<file path="src/rtl/interrupt_ctrl.sv">
// -----------------------------------------------------------------------------
// interrupt_ctrl
// Four-source prioritised interrupt controller for a small soft CPU.
// External sources are synchronised and rising-edge detected into PEND,
// qualified by MASK and the global enable, and presented to the control unit
// as a registered request with the index of the highest-priority source.
//
// Ports
//   CLK       in   1  system clock, all state on rising edge
//   RST       in   1  synchronous active-high reset
//   IRQ_IN    in   4  asynchronous interrupt sources, bit 0 highest priority
//   I_SET     in   1  global enable set (SEI / RETIE)
//   I_CLR     in   1  global enable clear (CLI)
//   INT_ACK   in   1  one-cycle acknowledge on entering the interrupt cycle
//   IO_STRB   in   1  output-port write strobe
//   PORT_ID   in   8  port address (0x20 = MASK, 0x21 = PEND write-1-to-clear)
//   OUT_PORT  in   8  port write data
//   INTERRUPT out  1  registered interrupt request
//   INT_ID    out  2  index of source requested or being serviced
//   STATUS    out  8  {MASK, PEND}
//   I_EN      out  1  global interrupt enable flag
// -----------------------------------------------------------------------------
module interrupt_ctrl (
  input  logic       CLK,
  input  logic       RST,
  input  logic [3:0] IRQ_IN,
  input  logic       I_SET,
  input  logic       I_CLR,
  input  logic       INT_ACK,
  input  logic       IO_STRB,
  input  logic [7:0] PORT_ID,
  input  logic [7:0] OUT_PORT,
  output logic       INTERRUPT,
  output logic [1:0] INT_ID,
  output logic [7:0] STATUS,
  output logic       I_EN
);

  localparam logic [7:0] PORT_MASK = 8'h20;
  localparam logic [7:0] PORT_W1C  = 8'h21;

  typedef enum logic [1:0] {
    ST_IDLE    = 2'd0,
    ST_REQ     = 2'd1,
    ST_SERVICE = 2'd2
  } state_e;

  // Lowest set index wins; an all-zero vector is never consumed by callers.
  function automatic logic [1:0] lowest_idx(input logic [3:0] v);
    logic [1:0] idx;
    if (v[0]) begin
      idx = 2'd0;
    end else if (v[1]) begin
      idx = 2'd1;
    end else if (v[2]) begin
      idx = 2'd2;
    end else begin
      idx = 2'd3;
    end
    return idx;
  endfunction

  logic [3:0] sync1_q, sync2_q, prev_q;
  logic [3:0] pend_q, pend_d;
  logic [3:0] mask_q, mask_d;
  logic       ien_q, ien_d;
  logic       int_q, int_d;
  logic [1:0] int_id_q, int_id_d;
  state_e     state_q, state_d;

  logic [3:0] edge_s;
  logic [3:0] elig_s;
  logic [1:0] sel_s;
  logic [3:0] w1c_s;
  logic [3:0] ack_clr_s;

  // A level that was already high before the synchroniser saw it low is not an edge.
  assign edge_s = sync2_q & ~prev_q;
  assign elig_s = pend_q & mask_q;
  assign sel_s  = lowest_idx(elig_s);
  assign w1c_s  = (IO_STRB && (PORT_ID == PORT_W1C)) ? OUT_PORT[3:0] : 4'b0000;

  // Request state machine: next state, request flag and serviced index.
  always_comb begin
    state_d   = state_q;
    int_d     = int_q;
    int_id_d  = int_id_q;
    ack_clr_s = 4'b0000;
    case (state_q)
      ST_IDLE: begin
        // An acknowledge seen here only drops the global enable.
        if (ien_q && (elig_s != 4'b0000) && !INT_ACK) begin
          state_d  = ST_REQ;
          int_d    = 1'b1;
          int_id_d = sel_s;
        end else begin
          state_d  = ST_IDLE;
        end
      end
      ST_REQ: begin
        if (INT_ACK) begin
          state_d   = ST_SERVICE;
          int_d     = 1'b0;
          ack_clr_s = 4'b0001 << int_id_q;
        end else if (I_CLR || (elig_s == 4'b0000)) begin
          state_d = ST_IDLE;
          int_d   = 1'b0;
        end else begin
          // Follow the selector so a newer higher-priority source pre-empts.
          int_id_d = sel_s;
        end
      end
      ST_SERVICE: begin
        int_d = 1'b0;
        if (I_SET) begin
          state_d = ST_IDLE;
        end else begin
          state_d = ST_SERVICE;
        end
      end
      default: begin
        state_d = ST_IDLE;
        int_d   = 1'b0;
      end
    endcase
  end

  // Pending, mask and enable next-state; new edges override any clear.
  always_comb begin
    pend_d = (pend_q & ~(w1c_s | ack_clr_s)) | edge_s;
    if (IO_STRB && (PORT_ID == PORT_MASK)) begin
      mask_d = OUT_PORT[3:0];
    end else begin
      mask_d = mask_q;
    end
    if (I_CLR || INT_ACK) begin
      ien_d = 1'b0;
    end else if (I_SET) begin
      ien_d = 1'b1;
    end else begin
      ien_d = ien_q;
    end
  end

  // State registers with synchronous reset.
  always_ff @(posedge CLK) begin
    if (RST) begin
      sync1_q  <= 4'b0000;
      sync2_q  <= 4'b0000;
      prev_q   <= 4'b0000;
      pend_q   <= 4'b0000;
      mask_q   <= 4'b0000;
      ien_q    <= 1'b0;
      int_q    <= 1'b0;
      int_id_q <= 2'd0;
      state_q  <= ST_IDLE;
    end else begin
      sync1_q  <= IRQ_IN;
      sync2_q  <= sync1_q;
      prev_q   <= sync2_q;
      pend_q   <= pend_d;
      mask_q   <= mask_d;
      ien_q    <= ien_d;
      int_q    <= int_d;
      int_id_q <= int_id_d;
      state_q  <= state_d;
    end
  end

  assign INTERRUPT = int_q;
  assign INT_ID    = int_id_q;
  assign STATUS    = {mask_q, pend_q};
  assign I_EN      = ien_q;

endmodule

</file>
<file path="config.mk">
export PLATFORM = asap7
export DESIGN_NAME = interrupt_ctrl
export DESIGN_NICKNAME = d
export VERILOG_FILES = /design/src/rtl/interrupt_ctrl.sv
export SDC_FILE = /design/constraint.sdc
export NUM_CORES = 1
export LEC_CHECK = 0
export CAP_MARGIN = 10
export CORE_ASPECT_RATIO = 0.7
export CORE_MARGIN = 1
export CORE_UTILIZATION = 45
export CORNER = TC
export CTS_BUF_LIST = BUFx4_ASAP7_75t_R
export CTS_CLUSTER_SIZE = 25
export DETAILED_ROUTE_END_ITERATION = 16
export DONT_BUFFER_PORTS = 1
export PLACE_DENSITY_LB_ADDON = 0.3
export SLEW_MARGIN = 30
export SYNTH_ARGS = -nofsm -noshare
export SYNTH_HDL_FRONTEND = slang
export SYNTH_SLANG_ARGS = --single-unit
</file>
<file path="constraint.sdc">
# times in ps, capacitances in fF
create_clock -name CLK -period 260 [get_ports CLK]
set_input_delay 39 -clock CLK [delete_from_list [all_inputs] [get_ports CLK]]
set_output_delay 39 -clock CLK [all_outputs]
set_load 3 [all_outputs]
</file>
==> run summary, run 1 <==
=========================================================================================
Run status                                                                   finished, final reports clean
Max_slew headroom                                                                   74.3%
Via count                                                                            1030
Comb pwr share                                                                       6.8%
Data required time at the worst endpoint                                           302 ps
Average wire per cell in the routed design                                        1.59 µm
Site Rows                                                                              18
Sw Ratio                                                                            22.0%
Post-DR vias/cell                                                                    6.17
Routed Wire Length                                                                 265 µm
Crit path kind                                                                    reg2reg
Fraction of final layout cells sized beyond drive strength 1                        23.7%
Clock buffer count from CTS                                                             3
Proportion of register bits with asynchronous set or reset after synthesis             0%
Post-synthesis net count                                                              147
Placer Congestion                                                                   0.528
Distinct cells, synth                                                                  24
Clk buf depth                                                                           2
Synthesized area divided by synthesized cell count                              0.130 µm²
Synth area leader                                                            DFFHQNx1_ASAP7_75t_R
Fmax                                                                             4670 MHz
TritonCTS sink count                                                                   26
Maximum number of pins on one net before global-route repair                           16
Clock network fraction of design power                                              28.0%
Total inserted antenna cells                                                            0
Effective utilization at floorplan                                                  46.1%
Max-capacitance violation count                                                         0
Count of port buffers added during placement                                            0
Total core area                                                                  34.1 µm²
Final setup fails                                                                       0
Power density normalized to cell area                                        10900 mW/mm²
Die height                                                                        6.94 µm
Final #Nets                                                                           159
Number of optimization iterations in the first detailed-route pass                      2
Clock latency at the later pin of the worst-skew pair                               53 ps
Sequential fraction of design power                                                 65.1%
Worst endpoint data arrival time                                                   256 ps
Period utilisation layout                                                           82.4%
Top cell type's share of synthesized area                                           48.2%
Number of register bits inferred by synthesis                                          26
Psw                                                                             0.0417 mW
Synthesized instance count                                                            121
Setup repair after global routing missed its margin                                 false
Number of global-route vias before repair                                            1042
Critical path endpoint category                                                  register
Final sum of negative setup slack                                                    0 ps
Clock-pin slew on the worst setup and hold paths                                    25 ps
Number of warnings reported in the yosys synthesis log                                  1
Transition at the pin with the smallest max-transition slack                      82.3 ps
Number of hold-repair buffers added at the cts stage                                   11
Worst-case vdd ir drop                                                            2.42 mV
Leak Pwr                                                                          14.1 nW
Count of unresolved DRC violations after routing                                        0
Die area                                                                         62.9 µm²
Largest cells by area after synthesis                                        DFFHQNx1_ASAP7_75t_R (48%), NOR2x1_ASAP7_75t_R (9.5%), INVx1_ASAP7_75t_R (7.0%)
Final clock skew                                                                  2.82 ps
Placed cell count                                                                     151
Final hold violation count                                                              0
Min cycle time layout                                                              214 ps
Root buffer cell                                                             BUFx4_ASAP7_75t_R
Cell internal power dissipation                                                  0.148 mW
Synth Cell Area                                                                  15.7 µm²
Area Overhead vs Synth                                                              10.8%
H-Tree Level Count                                                                      1
Number of slew-limit violations in the final report                                     0
CTS resizes                                                                             0
Smallest setup slack after layout                                                 45.8 ps
Initial drt markers                                                                    29
X dimension of the die                                                            9.06 µm
Post-CTS setup repair buffer count                                                      0
Post-synth top cells                                                         DFFHQNx1_ASAP7_75t_R (26), INVx1_ASAP7_75t_R (25), NOR2x1_ASAP7_75t_R (17)
Dominant synthesized flop cell                                               DFFHQNx1_ASAP7_75t_R
WHS                                                                               1.53 ps
Antenna-violating nets left                                                             0
Worst min-delay path class                                                         in2reg
Cell Count, Final, Fillers Out                                                        167
Overall global routing resource usage                                               5.52%
TritonCTS clock tree                                                                 done
Minimum setup slack after placement                                               29.2 ps
Global-route wire length before repair                                             436 µm
Max FO, Critical Path                                                                   5
Global route total overflow                                                             0
Hpwl dp                                                                            206 µm
Most instantiated library cell after synthesis                               DFFHQNx1_ASAP7_75t_R
Fraction of the yosys area taken by sequential cells                                48.2%
Top-level I/O count                                                                    38
CP startpoint kind                                                               register
=========================================================================================
## stage by stage
| stage | power, mW | area, µm² | util [%] |
|---|---|---|---|
| floorplan | 0.139 | 15.7 | - |
| global placement | 0.137 | 16.2 | 47.4 |
| detailed placement | 0.137 | 16.2 | 47.4 |
| CTS | 0.191 | 17.3 | 50.6 |
| global route | 0.195 | 17.4 | 51.0 |
| finish | 0.190 | 17.4 | 51.0 |
## flip-flops by register name (all words and copies together) (netlist names), 2 cells and up
register and cells:
INT_ID 2, mask_q 4, pend_q 4, prev_q 4
state_q 2, sync1_q 4, sync2_q 4
## worst max-delay path, stage by stage, from the launching register on
cell and delay [ps]:
DFFHQNx1_ASAP7_75t_R 73, OAI22x1_ASAP7_75t_R 29, OA211x2_ASAP7_75t_R 40, AND5x1_ASAP7_75t_R 43, AO21x1_ASAP7_75t_R 17
## placed cells by master, fill, tap and decap left out, drive strengths merged, types with 5 or more instances in the layout
cell type	synthesis	routed
DFFHQN	26	26
OR3	6	6
OA211	5	5
BUF	6	16
INV	25	25
AND2	5	5
NOR2	17	17
AO32	5	5
## power groups by stage
| stage | Sequential (mW) | Clock [mW] | Combinational, mW |
|---|---|---|---|
| after floorplan | 0.128 | 0 | 0.0110 |
| final | 0.124 | 0.0532 | 0.0130 |
| after global placement | 0.129 | 0 | 0.00828 |
| after detailed placement | 0.129 | 0 | 0.00843 |
| after CTS | 0.124 | 0.0545 | 0.0127 |
| after global routing | 0.124 | 0.0573 | 0.0138 |
## path summary, 6_finish.rpt
path	end	slack, ps	cells after the start	startpoint
max	INT_ID[0]	46	4	mask_q[1]
min	sync1_q[1]	2	2	IRQ_IN[1]
max reg2reg	INT_ID[0]	46	4	mask_q[1]
min reg2reg	sync2_q[3]	49	1	sync1_q[3]
## cell families after synthesis
kind of cell	after synthesis	share of synthesized area, %
AO/OA/AOI/OAI	22	16.1
buffers and inverters	31	10.9
flip-flops	26	48.2
AND/OR/NAND/NOR	42	24.8
## routing by layer
metal  track usage [%]  wire [µm]  up-vias
M7                   0          0        -
M6                   0          0        0
M3                9.06        104       58
M2                12.7        109      532
M5                2.40         14        0
M4                3.58         37       18
M1                   -          -      422
## layout make-up
type,instances,area (µm²)
timing repair buffer,13,0.948
tap,36,1.05
sequential,26,7.58
multi-input combinational,64,6.43
fill,172,16.7
inverter,25,1.09
clock buffer,3,0.306
Power figures use the tool's default switching activity.
==> run 2, diff against run 1 <==
==> constraint.sdc (replaced) <==
# times in ps, capacitances in fF
create_clock -name CLK -period 190 [get_ports CLK]
set_input_delay 28.5 -clock CLK [delete_from_list [all_inputs] [get_ports CLK]]
set_output_delay 28.5 -clock CLK [all_outputs]
set_load 3 [all_outputs]
==> run 2 against run 1 <==
Setup slack lost 44 ps. Non-clock buffer count is 27 higher. Flip-flop and latch count is the same. Core utilization grew 7.5 points. Clock skew rose by 0.73 ps. Highest routed layer unchanged. Register-to-register slack lost 44 ps.
==> run summary, run 2 (same netlist as run 1, synthesis figures left out) <==
=================================================================================
Root buffer cell                                                     BUFx4_ASAP7_75t_R
Routed Wire Length                                                         302 µm   +14%
Max_slew headroom                                                           71.2%   -3.1 points
TritonCTS clock tree                                                         done
Die area                                                                 62.9 µm²   unchanged
Crit path kind                                                            reg2reg
Final #Nets                                                                   186   +17%
Critical Path Max Stage Delay                                               71 ps   -2 ps
Post-DR vias/cell                                                            5.93   -3.8%
Most common cell after layout, fill and taps aside                   DFFHQNx1_ASAP7_75t_R
Placer Congestion                                                           0.531   +0.55%
Power density normalized to cell area                                13600 mW/mm²   +25%
Fmax                                                                     5300 MHz   +14%
GRT M2 Usage                                                                13.2%   +0.52 points
Multi-input gate area                                                    6.44 µm²   +0.23%
H-Tree Level Count                                                              1   unchanged
Via count                                                                    1157   +12%
Slowest stage cell, crit path                                        DFFHQNx1_ASAP7_75t_R
Antenna-violating nets left                                                     0   unchanged
Top-level I/O count                                                            38   unchanged
Number of optimization iterations in the first detailed-route pass              3   +1
Total power after layout                                                 0.271 mW   +43%
M4 Track Usage GR                                                           4.45%   +0.88 points
Count of port buffers added during placement                                    0   unchanged
Worst endpoint data arrival time                                           240 ps   -17 ps
M3 Resource Use GR                                                          11.5%   +2.5 points
Transition at the pin with the smallest max-transition slack              92.3 ps   +10.0 ps
Worst min-delay path class                                                 in2reg
Period utilisation layout                                                   99.3%   +17 points
Worst-case vdd ir drop                                                    3.23 mV   +34%
Total inserted antenna cells                                                    0   unchanged
Global route total overflow                                                     0   unchanged
FF/Latch Area                                                            7.58 µm²   unchanged
X dimension of the die                                                    9.06 µm   unchanged
Area Overhead vs Synth                                                      27.0%
Clk buf depth                                                                   2   unchanged
CP startpoint kind                                                       register
Count of unresolved DRC violations after routing                                0   unchanged
Global-route wire length before repair                                     504 µm   +16%
Die height                                                                6.94 µm   unchanged
Initial drt markers                                                            19   -34%
Leak Pwr                                                                  19.3 nW   +37%
Site Rows                                                                      18   unchanged
Number of slew-limit violations in the final report                             0   unchanged
Effective utilization at floorplan                                          46.1%   unchanged
Critical path endpoint category                                          register
Fraction of final layout cells sized beyond drive strength 1                42.8%   +19 points
Setup repair after global routing missed its margin                          true
Clock buffer count from CTS                                                     3   unchanged
Final clock skew                                                          3.55 ps   +0.733 ps
Series of cell instances along the critical path                     BUFx3 > OR5x2 > AO32x1
Maximum number of pins on one net before global-route repair                   17   +1
Run status                                                           finished, final reports clean
Overall global routing resource usage                                       6.41%   +0.89 points
Average wire per cell in the routed design                                1.55 µm   -2.4%
Fraction of the core area covered by cells at the end of the flow           58.5%   +7.5 points
Max FO, Critical Path                                                           6   +1
Final hold violation count                                                      0   unchanged
Number of global-route vias before repair                                    1205   +16%
Most frequent cells in the layout                                    DFFHQNx1_ASAP7_75t_R (26), BUFx3_ASAP7_75t_R (20), BUFx2_ASAP7_75t_R (19), INVx1_ASAP7_75t_R (17), NOR2x1_ASAP7_75t_R (17)
Final setup fails                                                               0   unchanged
Data required time at the worst endpoint                                   241 ps   -61 ps
Max-capacitance violation count                                                 0   unchanged
Min cycle time layout                                                      189 ps   -25.6 ps
Total core area                                                          34.1 µm²   unchanged
TritonCTS sink count                                                           26   unchanged
Hpwl dp                                                                    236 µm   +15%
Clock latency at the later pin of the worst-skew pair                       55 ps   +2 ps
Clock-pin slew on the worst setup and hold paths                            27 ps   +2 ps
Global-route layer with the greatest usage                                     M2
Fillers                                                                       184   +7.0%
=================================================================================
[run 2: worst paths after layout]
check | startpoint | end | slack [ps] | cells after the start
max | state_q[0] | pend_q[2] | 1 | 3
min | OUT_PORT[2] | mask_q[2] | 2 | 2
max reg2reg | state_q[0] | pend_q[2] | 1 | 3
min reg2reg | sync1_q[0] | sync2_q[0] | 49 | 1
[run 2: through the flow]
stage | hold slack, ps | cell area, µm² | setup TNS (ps) | instances | setup slack (ps)
floorplan | 34.5 | 15.7 | -41.4 | 121 | -8.99
global placement | 26.3 | 17.7 | -67.0 | 168 | -9.64
detailed placement | 26.7 | 17.7 | -83.7 | 168 | -11.6
CTS | 2.65 | 19.7 | 0 | 193 | 0.00959
global route | 0.595 | 20.0 | -5.50 | 195 | -3.92
finish | 1.97 | 20.0 | 0 | 195 | 1.38
[run 2: timing repair]
item | in CTS | in global routing
endpoints found under the setup margin | 8 | 9
endpoints found under the hold margin | 24 | 0
pin swaps | 1 | 4
hold buffers | 19 | 0
resized for setup | 5 | 6
setup buffers | 2 | 2
[run 2: cell type report]
class | instances | area share (%)
clock inverters | 1 | 0.292
inverters | 25 | 6.21
clock buffers | 3 | 1.53
flip-flops and latches | 26 | 38.0
well taps | 36 | 5.26
repair buffers | 40 | 16.4
multi-input cells | 64 | 32.3
[run 2: where the power goes]
group / internal, mW / switching [mW] / total [mW]
Clock: 0.0302 / 0.0463 / 0.0765
Sequential: 0.166 / 0.00258 / 0.168
Combinational: 0.0129 / 0.0136 / 0.0265
Total: 0.209 / 0.0624 / 0.271
[run 2: layer usage]
metal	wire, µm	vias to the layer above
M7	0	-
M6	0	0
M5	15	0
M4	41	20
M3	130	76
M2	115	584
M1	-	477
[run 2: worst max-delay path, delay by kind of cell (launching register included)]
kind,cells,cell delay [ps]
buffers and inverters,1,31
flip-flops,1,71
AO/OA/AOI/OAI,1,31
AND/OR/NAND/NOR,1,52
